### src/rtl/uart_tx_fifo.sv
// UART transmitter behind a small register file: TX FIFO, programmable baud
// divisor, optional parity, and a level interrupt raised when the line drains.
module uart_tx_fifo #(
    parameter int DATA_BITS   = 8,
    parameter int FIFO_DEPTH  = 16,
    parameter int PARITY_MODE = 0,
    parameter int DIV_RESET   = 434
) (
    input  logic        clk,
    input  logic        rst,
    input  logic [1:0]  addr,
    input  logic        we,
    input  logic [3:0]  be,
    input  logic [31:0] din,
    output logic [31:0] dout,
    output logic        irq,
    output logic        txd
);
    localparam int AW = (FIFO_DEPTH > 1) ? $clog2(FIFO_DEPTH) : 1;
    localparam int CW = $clog2(FIFO_DEPTH + 1);

    typedef enum logic [2:0] {IDLE, START, DATA, PARITY, STOP} state_t;

    logic [DATA_BITS-1:0] mem [FIFO_DEPTH];
    logic [AW-1:0]        wr_ptr, rd_ptr;
    logic [CW-1:0]        count;
    logic                 ovf, tx_en, irq_en;
    logic [15:0]          div;
    state_t               state, state_nx;
    logic [15:0]          div_lat, bit_cnt;
    logic [3:0]           bit_idx;
    logic [DATA_BITS-1:0] shreg;
    logic                 par_bit;
    logic                 empty, full, busy, bit_done, pop;
    logic                 push_req, push_ok, ovf_clr;
    logic [8:0]           count_ext;
    logic [5:0]           count_sat;
    logic [DATA_BITS-1:0] head;
    logic                 unused_bits;

    assign empty     = (count == '0);
    assign full      = (count == CW'(FIFO_DEPTH));
    assign busy      = (state != IDLE);
    assign head      = mem[rd_ptr];
    assign push_req  = we && (addr == 2'd0) && be[0];
    assign push_ok   = push_req && !full;
    assign ovf_clr   = we && (addr == 2'd1) && be[0] && din[9];
    assign bit_done  = (bit_cnt == div_lat - 16'd1);
    assign count_ext = 9'(count);
    assign count_sat = (count_ext > 9'd63) ? 6'd63 : count_ext[5:0];
    assign unused_bits = ^{din[31:16], be[3:2]};

    always_comb begin
        dout = '0;
        case (addr)
            2'd1:    dout = {22'b0, ovf, busy, full, empty, count_sat};
            2'd2:    dout = {30'b0, irq_en, tx_en};
            2'd3:    dout = {16'b0, div};
            default: dout = '0;
        endcase
    end

    // From STOP we pop straight into START so queued bytes leave with no gap.
    always_comb begin
        state_nx = state;
        pop      = 1'b0;
        case (state)
            IDLE: begin
                if (tx_en && !empty) begin
                    pop      = 1'b1;
                    state_nx = START;
                end
            end
            START:  if (bit_done) state_nx = DATA;
            DATA: begin
                if (bit_done && bit_idx == 4'(DATA_BITS - 1))
                    state_nx = (PARITY_MODE != 0) ? PARITY : STOP;
            end
            PARITY: if (bit_done) state_nx = STOP;
            STOP: begin
                if (bit_done) begin
                    if (tx_en && !empty) begin
                        pop      = 1'b1;
                        state_nx = START;
                    end else begin
                        state_nx = IDLE;
                    end
                end
            end
            default: state_nx = IDLE;
        endcase
    end

    always_comb begin
        txd = 1'b1;
        case (state)
            START:   txd = 1'b0;
            DATA:    txd = shreg[0];
            PARITY:  txd = par_bit;
            default: txd = 1'b1;
        endcase
    end

    always_ff @(posedge clk) begin
        if (push_ok && !rst) mem[wr_ptr] <= din[DATA_BITS-1:0];
    end

    always_ff @(posedge clk) begin
        if (rst) begin
            state   <= IDLE;
            div_lat <= 16'd2;
            bit_cnt <= '0;
            bit_idx <= '0;
            shreg   <= '0;
            par_bit <= 1'b0;
        end else begin
            state <= state_nx;
            if (pop) begin
                shreg   <= head;
                par_bit <= (^head) ^ (PARITY_MODE == 2);
                div_lat <= (div < 16'd2) ? 16'd2 : div;
                bit_cnt <= '0;
                bit_idx <= '0;
            end else if (busy) begin
                if (bit_done) begin
                    bit_cnt <= '0;
                    if (state == DATA) begin
                        shreg   <= shreg >> 1;
                        bit_idx <= bit_idx + 4'd1;
                    end
                end else begin
                    bit_cnt <= bit_cnt + 16'd1;
                end
            end
        end
    end

    always_ff @(posedge clk) begin
        if (rst) begin
            wr_ptr <= '0;
            rd_ptr <= '0;
            count  <= '0;
            ovf    <= 1'b0;
            tx_en  <= 1'b0;
            irq_en <= 1'b0;
            div    <= 16'(DIV_RESET);
            irq    <= 1'b0;
        end else begin
            if (push_ok) wr_ptr <= wr_ptr + AW'(1);
            if (pop)     rd_ptr <= rd_ptr + AW'(1);
            case ({push_ok, pop})
                2'b10:   count <= count + CW'(1);
                2'b01:   count <= count - CW'(1);
                default: count <= count;
            endcase
            if (push_req && full) ovf <= 1'b1;
            else if (ovf_clr)     ovf <= 1'b0;
            if (we && addr == 2'd2 && be[0]) begin
                tx_en  <= din[0];
                irq_en <= din[1];
            end
            if (we && addr == 2'd3) begin
                if (be[0]) div[7:0]  <= din[7:0];
                if (be[1]) div[15:8] <= din[15:8];
            end
            irq <= irq_en & empty & ~busy;
        end
    end
endmodule

### config.mk
export PLATFORM = ihp-sg13g2
export DESIGN_NAME = uart_tx_fifo
export DESIGN_NICKNAME = d
export VERILOG_FILES = /design/src/rtl/uart_tx_fifo.sv
export SDC_FILE = /design/constraint.sdc
export NUM_CORES = 1
export LEC_CHECK = 0
export ABC_CLOCK_PERIOD_IN_PS = 4550
export BUFFER_PORTS_ARGS = -buffer_cell sg13g2_buf_2
export CAP_MARGIN = 40
export CELL_PAD_IN_SITES_DETAIL_PLACEMENT = 1
export CELL_PAD_IN_SITES_GLOBAL_PLACEMENT = 2
export CORE_ASPECT_RATIO = 0.75
export CORE_MARGIN = 20
export CORE_UTILIZATION = 47
export CTS_CLUSTER_SIZE = 5
export DETAILED_ROUTE_END_ITERATION = 12
export GPL_ROUTABILITY_DRIVEN = 1
export GPL_TIMING_DRIVEN = 0
export PLACE_DENSITY_LB_ADDON = 0.1
export SYNTH_ARGS = -nofsm -noshare
export SYNTH_HDL_FRONTEND = slang
export SYNTH_SLANG_ARGS = --single-unit
### constraint.sdc
create_clock -name clk -period 4.55 [get_ports clk]
set_clock_uncertainty 0.15 [all_clocks]
set_input_delay 0.2275 -clock clk [delete_from_list [all_inputs] [get_ports clk]]
set_output_delay 0.2275 -clock clk [all_outputs]
set_load 0.01 [all_outputs]
==> results of run 1 <==
-- power by group --
group / switching (µW) / internal (µW)
logic: 113 / 81.2
clock network: 683 / 1670
registers: 10.7 / 2570
-- synth_stat cells, types with 7 or more instances --
master / instances
nor2_2: 11
xor2_1: 16
inv_1: 24
nand3_1: 25
and3_1: 7
buf_1: 95
a22oi_1: 12
xnor2_1: 27
nor4_1: 20
a21oi_1: 52
nand2_1: 99
nand4_1: 7
nor2b_1: 10
dfrbpq_1: 213
nor2_1: 45
nand2b_1: 12
mux2_1: 152
nor3_1: 19
mux4_1: 36
and2_1: 27
o21ai_1: 22
-- logic make-up (layout without fill, tap and decap cells) --
| family | Yosys count | in the layout | share of synthesized area [%] |
|---|---|---|---|
| AND/OR/NAND/NOR | 309 | 309 | 13.77 |
| buffers and inverters | 133 | 269 | 5.300 |
| other | 2 | 229 | 0.07272 |
| AO/OA/AOI/OAI | 97 | 97 | 4.761 |
| multiplexers | 188 | 188 | 20.69 |
| XOR/XNOR | 43 | 43 | 3.127 |
| flip-flops | 213 | 213 | 52.28 |
-- per-stage QoR --
stage / setup slack, ns / instances / instance area, µm² / utilization [%] / hold slack (ns)
finish: 1.919 / 1348 / 24700 / 59.78 / 0.02656
global route: 1.713 / 1348 / 24700 / 59.78 / 0.009898
CTS: 1.858 / 1348 / 24700 / 59.78 / 0.01443
detailed placement: 1.867 / 1282 / 22170 / 53.66 / 0.1443
global placement: 2.182 / 1242 / 21880 / 52.96 / 0.1377
floorplan: 2.593 / 1212 / 21610 / - / 0.1181
-- layer usage --
layer	up-vias	global-route usage [%]	routed length [µm]
Metal1	4125	-	-
Metal2	3486	18.28	19000
Metal3	45	17.91	22320
Metal4	0	0.08509	292
Metal5	-	0	0
-- worst min path at each step --
stage | slack [ns] | cells past startpoint | end | from
5_1_grt | 0.01 | 2 | mem[6][1]$_DFFE_PP_ | din[1]
6_report | 0.03 | 2 | mem[6][1]$_DFFE_PP_ | din[1]
3_3_place_gp | 0.14 | 2 | shreg[5]$_SDFFE_PP0P_ | shreg[6]$_SDFFE_PP0P_
2_1_floorplan | 0.12 | 2 | irq$_SDFF_PP0_ | irq_en$_SDFFE_PP0P_
3_5_place_dp | 0.14 | 2 | shreg[3]$_SDFFE_PP0P_ | shreg[4]$_SDFFE_PP0P_
4_1_cts | 0.01 | 2 | mem[6][1]$_DFFE_PP_ | din[1]
-- worst register-to-register path, stage delays in order, from the launching register on --
cell and delay [ns]:
dfrbpq_1 0.18, buf_8 0.09, nor4_2 0.31, nand3_1 0.30, mux2_1 0.19, or4_1 0.27, and3_2 0.15, a21o_1 0.13
buf_8 0.09, or3_1 0.15, buf_4 0.12, buf_16 0.09, buf_1 0.20, nor2_2 0.09
-- flip-flops by register name (all words and copies together) (netlist names), 5 cells and up, named ones only --
register / cells
mem: 128
bit_cnt: 16
div: 16
div_lat: 16
shreg: 8
count: 5
-- layout make-up --
cell class	instances	area (µm²)	area share [%]
Buffer	109	927.2	3.754
Clock buffer	57	2390	9.675
Clock inverter	1	7.258	0.02939
Inverter	24	130.6	0.5289
Multi-Input combinational cell	637	8453	34.23
Sequential cell	213	10430	42.25
Tie cell	229	1662	6.729
Timing Repair Buffer	78	693.1	2.806
-- cell usage in the layout, fill, tap and decap left out, types with 4 or more instances in the layout --
cell           Yosys  routed
dfrbpq_1         213     213
tiehi              1     213
mux2_1           152     152
buf_1             95     135
nand2_1           99      99
a21oi_1           52      52
buf_16             1      49
nor2_1            45      45
buf_2              6      36
mux4_1            36      36
and2_1            27      27
xnor2_1           27      27
nand3_1           25      25
inv_1             24      24
o21ai_1           22      22
nor4_1            20      20
nor3_1            19      19
xor2_1            16      16
tielo              1      16
buf_8              4      13
nand2b_1          12      12
a22oi_1           12      12
nor2_2            11      11
nor2b_1           10      10
dlygate4sd3_1      0       8
and3_1             7       7
nand4_1            7       7
a21o_1             6       6
nand3b_1           5       5
or2_1              5       5
or3_1              5       5
or4_1              4       4
a221oi_1           4       4
==> reports/summary.txt, run 1 <==
CP bufs+invs - 5
Area Overhead vs Synth - 23.73%
Global-route wire length before repair - 63260 µm
Initial Util - 48.31%
Fin crit period - 2.631 ns
Initial antenna violation count - 0
Port bufs - 30
CTS Root Cell - buf_8
HP Class - primary input to flip-flop
Routed vias/inst - 5.680
DR WL/cell - 30.87 µm
Synthesis Warnings - 1
Largest area contributor in the synthesized netlist - dfrbpq_1
Max cap viols - 0
Required @ worst endpoint - 4.59 ns
Post-Syn Instances - 985
First-pass DRT Iterations - 4
Die Wd - 278.0 µm
GRT overflow - 0
Final net count - 1385
Top cells by area, synth - dfrbpq_1 (52%), mux2_1 (14%), mux4_1 (6.9%)
# DRC - 0
Setup Fix Bufs, Post-CTS - 0
Slowest CP cell - nor4_2
Deepest clock path buffer count - 3
Most common cell on crit path - buf_8
Peak Freq - 0.3800 GHz
Worst path max stage delay - 0.31 ns
Distinct cells, synth - 39
Clock latency on the worst-skew pair - 0.31 ns
RSZ-0062 raised after global routing - false
Critical Path Fanout Max - 8
Depth of the CTS H-tree - 3
Leakage power - 1.082 µW
Top FF cell, synth - dfrbpq_1
Worst path arrival time - 2.67 ns
Hold Vio Cnt, Final - 0
Fillers - 2480
Largest net degree at the start of global routing - 9
Setup crit end kind - flip-flop
Critical path origin - div_lat[0]$_SDFFE_PP0P_
Height of the die - 218.5 µm
Setup violators final - 0
DRT iter0 DRCs - 246
Worst r2r src - div_lat[0]$_SDFFE_PP0P_
CTS tree - done
Overall Global Routing Usage - 9.086%
Max-slew violations - 0
Routed Antenna Nets - 0
Yosys top cell area share - 52.28%
Synthesized area per cell - 20.26 µm²
Setup TNS Final - 0 ns
N_diodes - 0
R2r endpoint - bit_cnt[10]$_SDFFE_PP0P_
Gpl congestion - 0.5390
CTS sink cnt - 213
Top Family by Delay on Critical Path - simple AND/OR/NAND/NOR gates
Hpwl dp - 32050 µm
Share of cells above drive strength 1 - 8.828%
Via count - 7656
Post-synthesis sequential area ratio - 52.28%
Critical-path cell list - buf_8 -> nor4_2 -> nand3_1 -> mux2_1 -> or4_1 -> and3_2 -> a21o_1 -> buf_8 -> or3_1 -> buf_4 -> buf_16 -> buf_1 -> nor2_2
Post-Syn Area - 19960 µm²
Num CTS Buffers - 52
Worst Tran Pin Value - 0.5651 ns
Pwr/cell area - 207.4 nW/µm²
Vias in the first global route - 8602
Reg2Reg Depth - 13
Total Wirelength - 41610 µm
Rel. slew slack - 77.46%
Die area - 60730 µm²
Outcome - finished, final reports clean
Core ar. - 41310 µm²
# Taps - 0
Clock-pin slew on the worst setup and hold paths - 0.02 ns
Critical Path End - bit_cnt[10]$_SDFFE_PP0P_
IO Count - 75
CP Depth - 13
Final worst path period share - 57.83%
CP startpoint kind - flip-flop
Cts repair resizes - 0
Kind of critical path - flip-flop to flip-flop
Hold_buf cts - 8
Pins over their fanout limit - 0
Overall power - 5121 µW
FF+latch count, synth - 213
FP Rows - 46
R2R setup slack - 1.92 ns
Maximum vdd drop - 4084 µV
No activity file was read; power rests on OpenSTA's default activity.
==> run 2, diff against run 1 <==
ABC_AREA = 1   (was default)
ABC_CLOCK_PERIOD_IN_PS = 2400   (was 4550)
CORE_UTILIZATION = 36   (was 47)
clock period = 2.4 ns   (was 4.55 ns; I/O delays follow)
==> run 2 against run 1 <==
The flow now finishes with violations (setup timing). Non-clock buffer count increased by 98. First-iteration DRC count grew 59%. Critical path depth rose by 12. Core utilization decreased by 10 points. Sequential power is 91% higher. Clock-buffer cell count unchanged. Combinational power rose to 3.3 times the previous value. Wire length rose by 35%. Final area is 6.7% higher. Synthesized cell count rose by 34%. Sequential share of layout area shrank 2.7 points. Largest cell class unchanged.
==> reports/summary.txt, run 2 <==
Die Wd - 309.6 µm (+11%)
Most common cell after layout, fill and taps aside - o21ai_1
Initial antenna violation count - 0 (unchanged)
Simple-Gate Fraction of Synth Area - 20.97% (+7.2 points)
Hold WS - 0.05031 ns (+0.02375 ns)
Worst path max stage delay - 0.20 ns (-0.11 ns)
Pins over their fanout limit - 0 (unchanged)
Final WS setup - -0.2176 ns (-2.136 ns)
CTS Root Cell - buf_8
Critical Path Fanout Max - 6 (-2)
Required @ worst endpoint - 2.45 ns (-2.14 ns)
Compound-gate portion of the synthesized area - 16.26% (+12 points)
Max cap viols - 0 (unchanged)
Worst Tran Pin Value - 0.4102 ns (-0.1549 ns)
Top cells by area, synth - dfrbpq_1 (53%), o21ai_1 (11%), nand2_1 (8.7%)
N_diodes - 0 (unchanged)
GR Util Metal2 - 19.73% (+1.4 points)
Grt Metal3 use - 19.21% (+1.3 points)
Most Crowded Layer GR - Metal2
Routed vias/inst - 5.588 (-1.6%)
Slowest CP cell - dfrbpq_2
Max-slew violations - 0 (unchanged)
Xor/xnor share of the synthesized area - 1.997% (-1.1 points)
Distinct cells, synth - 31 (-21%)
Gpl congestion - 0.4795 (-11%)
Post-Syn Instances - 1317 (+34%)
FP Rows - 52 (+13%)
Top FF cell, synth - dfrbpq_1
Most flops, register - mem
Routed Antenna Nets - 0 (unchanged)
Via count - 10020 (+31%)
Largest net degree at the start of global routing - 9 (unchanged)
Maximum vdd drop - 7259 µV (+78%)
Clock latency on the worst-skew pair - 0.32 ns (about the same)
Synthesized area per cell - 14.90 µm² (-26%)
DR WL/cell - 31.42 µm (+1.8%)
IO Count - 75 (unchanged)
Hold Vio Cnt, Final - 0 (unchanged)
Hpwl dp - 42280 µm (+32%)
Share of cells above drive strength 1 - 12.77% (+3.9 points)
Fillers - 3640 (+47%)
# Taps - 0 (unchanged)
Post-synthesis sequential area ratio - 53.18% (+0.90 points)
Max reg flops - 128 (unchanged)
DRT iter0 DRCs - 392 (+59%)
CTS tree - done
# DRC - 0 (unchanged)
Deepest clock path buffer count - 3 (unchanged)
Mux cell area share after synthesis - 0% (-21 points)
Kind of critical path - flip-flop to flip-flop
Metal4 Usage GRT - 0.02848% (-0.057 points)
Setup violators final - 59 (+59)
Final net count - 1830 (+32%)
Placed Instances - 1649 (+29%)
Yosys top cell area share - 53.18% (+0.90 points)
Largest family of logic cells by synthesized area - simple AND/OR/NAND/NOR gates
Final Instance Count excl. Fillers - 1793 (+33%)
CP startpoint kind - flip-flop
Pwr/cell area - 381.7 nW/µm² (+84%)
Depth of the CTS H-tree - 3 (unchanged)
Leakage power - 1.658 µW (+53%)
Die area - 74980 µm² (+23%)
Total Wirelength - 56330 µm (+35%)
Peak Freq - 0.3820 GHz (+0.53%)
CTS sink cnt - 213 (unchanged)
Overall Global Routing Usage - 9.758% (+0.67 points)
First-pass DRT Iterations - 5 (+1)
Fin crit period - 2.618 ns (-0.01385 ns)
Final worst path period share - 109.1% (+51 points)
Worst path arrival time - 2.67 ns (about the same)
Failing checks - setup timing
Outcome - finished with violations
FF+latch count, synth - 213 (unchanged)
Height of the die - 242.2 µm (+11%)
Largest area contributor in the synthesized netlist - dfrbpq_1
HP Class - primary input to flip-flop
Num CTS Buffers - 52 (unchanged)
Post-Syn Area - 19620 µm² (-1.7%)
Commonest non-fill, non-tap cells in the layout - o21ai_1 (233), nand2_1 (223), tiehi (213)
Synth cell count leaders - nand2_1 (235), o21ai_1 (233), dfrbpq_1 (213), inv_1 (125), a21oi_1 (100)
Vias in the first global route - 10802 (+26%)
Port bufs - 38 (+27%)
Initial Util - 37.07% (-11 points)
Core ar. - 52930 µm² (+28%)
Clock-pin slew on the worst setup and hold paths - 0.02 ns (about the same)
Global-route wire length before repair - 81820 µm (+29%)
Area Overhead vs Synth - 34.33%
RSZ-0062 raised after global routing - true
Synthesis Warnings - 1 (unchanged)
Most common cell on crit path - nand3_1
Rel. slew slack - 83.64% (+6.2 points)
Most common cell in the synthesized netlist - nand2_1
Setup crit end kind - flip-flop
Overall power - 10060 µW (+96%)
GRT overflow - 0 (unchanged)
-- run 2: changes by cell type in the layout (fill, tap and decap cells not counted), sizes merged, moves of 64 or more --
cell / before / now
o21ai: 22 / 233
mux2: 152 / 0
nand2: 100 / 244
inv: 25 / 131
buf: 236 / 325
nand3: 25 / 89
-- run 2: power by group --
| group | switching (µW) | internal, µW |
|---|---|---|
| registers | 33.8 | 4890 |
| logic | 406 | 229 |
| clock network | 1340 | 3160 |
-- run 2: worst paths after layout --
kind	start	to	slack [ns]	depth (start not counted)
max	div_lat[1]$_SDFFE_PP1P_	count[4]$_SDFFE_PP0P_	-0.22	25
min	din[3]	mem[8][3]$_DFFE_PP_	0.05	3
max reg2reg	div_lat[1]$_SDFFE_PP1P_	count[4]$_SDFFE_PP0P_	-0.22	25
min reg2reg	mem[5][7]$_DFFE_PP_	mem[5][7]$_DFFE_PP_	0.14	2
-- run 2: cell type report --
class | instances | area, µm² | area share [%]
sequential | 213 | 10440 | 39.59
clock inverter | 1 | 7.258 | 0.02753
multi-input combinational | 878 | 7965 | 30.22
timing repair buffer | 194 | 2313 | 8.776
inverter | 130 | 785.6 | 2.980
clock buffer | 57 | 2390 | 9.065
tie | 229 | 1662 | 6.305
buffer | 91 | 800.2 | 3.036
-- run 2: layer usage --
layer / vias up / wire length (µm)
Metal1: 5240 / -
Metal2: 4599 / 25620
Metal3: 173 / 29550
Metal4: 8 / 1074
Metal5: - / 93
-- run 2: what timing repair did --
item,in CTS,in global routing
setup buffers,60,27
hold buffers,17,0
gates resized for setup,110,51
endpoints found under the hold margin,15,0
pin swaps,33,40
endpoints found under the setup margin,103,115
-- run 2: metrics by stage --
stage,setup WS (ns),utilization [%],setup TNS [ns],area [µm²]
final,-0.2176,49.80,-6.175,26360
after global routing,-0.4639,49.80,-20.45,26360
after CTS,-0.2302,49.02,-7.254,25950
after detailed placement,-0.9128,41.76,-40.56,22100
after global placement,-0.4835,40.84,-21.15,21610
after floorplan,0.008431,-,0,21270
-- run 2: cells by family after synthesis --
family	after synthesis
AND/OR/NAND/NOR	503
AO/OA/AOI/OAI	348
buffers and inverters	224
flip-flops	213
XOR/XNOR	27
other	2
-- run 2: critical path: cells and delay by family, from the launching register on --
| family | cells | cell delay (ns) |
|---|---|---|
| and+or+nand+nor | 18 | 1.40 |
| buffers and inverters | 5 | 0.53 |
| DFF | 1 | 0.20 |
| xor gates and xnor gates | 1 | 0.12 |
| AOI/OAI and AO/OA | 1 | 0.11 |
==> run 3, diff against run 2 <==
ABC_CLOCK_PERIOD_IN_PS = default   (was 2400)
SETUP_SLACK_MARGIN = 0.1   (was default)
==> run 3 against run 2 <==
Global-route usage barely moved. The flow still finishes with violations (setup timing). Largest cell class unchanged. Critical endpoint unchanged. Core utilization up 0.28 points. Total power fell by 0.17%. First-iteration DRC count down 12%. Highest routed layer is now Metal4. Die area did not move.
==> reports/summary.txt, run 3 (synthesized netlist as in run 2, its figures left out) <==
Num CTS Buffers - 52 (unchanged)
CTS Root Cell - buf_8
# Taps - 0 (unchanged)
Initial antenna violation count - 0 (unchanged)
Die Wd - 309.6 µm (unchanged)
Leakage power - 1.648 µW (-0.58%)
Setup violators final - 59 (unchanged)
Worst path arrival time - 2.73 ns (+0.06 ns)
R2R setup slack - -0.28 ns (-0.06 ns)
Fin crit period - 2.675 ns (+0.05770 ns)
Final worst path period share - 111.5% (+2.4 points)
IO Count - 75 (unchanged)
Metal2 Routed Length - 25690 µm (+0.26%)
Global-route wire length before repair - 81760 µm (about the same)
Gpl congestion - 0.4796 (about the same)
Outcome - finished with violations
Final net count - 1822 (-0.44%)
Area Overhead vs Synth - 35.10%
Worst Tran Pin Value - 0.4404 ns (+0.03021 ns)
Most common cell after layout, fill and taps aside - o21ai_1
Routed vias/inst - 5.534 (-0.98%)
Slowest CP cell - dfrbpq_2
Share of cells above drive strength 1 - 13.84% (+1.1 points)
Clock latency on the worst-skew pair - 0.32 ns (about the same)
Die area - 74980 µm² (unchanged)
Critical Path Fanout Max - 7 (+1)
RSZ-0062 raised after global routing - true
Fillers - 3660 (+0.55%)
Kind of critical path - flip-flop to flip-flop
Placed inst area - 22100 µm² (unchanged)
Post-Route Utilization - 50.09% (+0.28 points)
Failing checks - setup timing
Final Instance Count excl. Fillers - 1785 (-0.45%)
Max-slew violations - 0 (unchanged)
Max cap viols - 0 (unchanged)
Height of the die - 242.2 µm (unchanged)
Pwr/cell area - 378.9 nW/µm² (-0.74%)
Largest net degree at the start of global routing - 9 (unchanged)
Total Wirelength - 56130 µm (-0.35%)
WL Metal3 - 29790 µm (+0.82%)
Maximum vdd drop - 8684 µV (+20%)
Final WS setup - -0.2753 ns (-0.05770 ns)
Most flops, register - mem
Peak Freq - 0.3738 GHz (-2.2%)
Core ar. - 52930 µm² (unchanged)
Hpwl dp - 42400 µm (+0.28%)
Hold Vio Cnt, Final - 0 (unchanged)
CTS sink cnt - 213 (unchanged)
FP Rows - 52 (unchanged)
N_diodes - 0 (unchanged)
Required @ worst endpoint - 2.45 ns (about the same)
Commonest non-fill, non-tap cells in the layout - o21ai_1 (233), nand2_1 (214), tiehi (213)
Rel. slew slack - 82.43% (-1.2 points)
HP Class - primary input to flip-flop
Routed Antenna Nets - 0 (unchanged)
Overall Global Routing Usage - 9.716% (-0.042 points)
DR WL/cell - 31.45 µm (about the same)
CP startpoint kind - flip-flop
Most common cell on crit path - nand3_1
Pins over their fanout limit - 0 (unchanged)
Place WS - -0.9561 ns (-0.04327 ns)
CTS tree - done
# DRC - 0 (unchanged)
Port bufs - 38 (unchanged)
Setup crit end kind - flip-flop
DRT iter0 DRCs - 346 (-12%)
Clock-pin slew on the worst setup and hold paths - 0.02 ns (about the same)
First-pass DRT Iterations - 4 (-1)
Via count - 9878 (-1.4%)
GRT overflow - 0 (unchanged)
Depth of the CTS H-tree - 3 (unchanged)
Placed Instances - 1649 (unchanged)
Final instance area - 26510 µm² (+0.57%)
Metal4 WL - 659 µm (-39%)
Worst path max stage delay - 0.20 ns (about the same)
Max reg flops - 128 (unchanged)
Deepest clock path buffer count - 3 (unchanged)
Vias in the first global route - 10813 (+0.10%)
Initial Util - 37.07% (unchanged)
==> run 3: path summary, 6_finish.rpt <==
| path | endpoint | start | cells past startpoint |
|---|---|---|---|
| max | count[4]$_SDFFE_PP0P_ | div_lat[1]$_SDFFE_PP1P_ | 25 |
| min | ovf$_SDFFE_PP0P_ | be[0] | 6 |
| max reg2reg | count[4]$_SDFFE_PP0P_ | div_lat[1]$_SDFFE_PP1P_ | 25 |
| min reg2reg | mem[11][1]$_DFFE_PP_ | mem[11][1]$_DFFE_PP_ | 2 |
==> run 3: per-stage QoR <==
| step | hold WS, ns | TNS [ns] | total power [µW] |
|---|---|---|---|
| global route | 0.05572 | -25.15 | 10300 |
| CTS | 0.005025 | -8.126 | 10040 |
| floorplan | 0.1076 | 0 | 5278 |
| finish | 0.04612 | -10.09 | 10040 |
| global placement | 0.1275 | -21.87 | 5453 |
| detailed placement | 0.1312 | -44.53 | 5482 |
==> run 3: layer usage <==
layer / vias to the layer above / GRT usage [%] / share of wire [%]
Metal2: 4567 / 19.64 / 46
Metal3: 99 / 19.13 / 53
Metal5: - / 0 / 0
Metal4: 0 / 0.02279 / 1.2
Metal1: 5212 / - / -
==> run 3: layout make-up <==
class	count	area [µm²]	share of cell area, %
plain buffers	94	870.9	3.285
clock inverters	1	7.258	0.02738
flip-flops and latches	213	10440	39.37
repair buffers	183	2361	8.904
multi-input cells	878	8009	30.21
clock buffers	57	2390	9.014
tie cells	229	1662	6.269
inverters	130	774.7	2.922
==> run 3: power by group <==
part / internal [µW] / switching, µW / total [µW]
Sequential: 4890 / 34.6 / 4930
Combinational: 228 / 393 / 622
Clock: 3160 / 1340 / 4490
Total: 8280 / 1760 / 10000
==> run 3: repair_timing <==
item,in CTS,in global routing
setup endpoints to repair,131,122
endpoints found under the hold margin,14,0
pin swaps,29,31
gates resized for setup,111,52
hold buffers,16,0
setup buffers,35,27
==> run 3: worst max-delay path, delay by kind of cell (launching register included) <==
kind	cells	cell delay, ns
XOR/XNOR	1	0.12
AND/OR/NAND/NOR	18	1.48
buffers and inverters	6	0.59
flip-flops	1	0.20
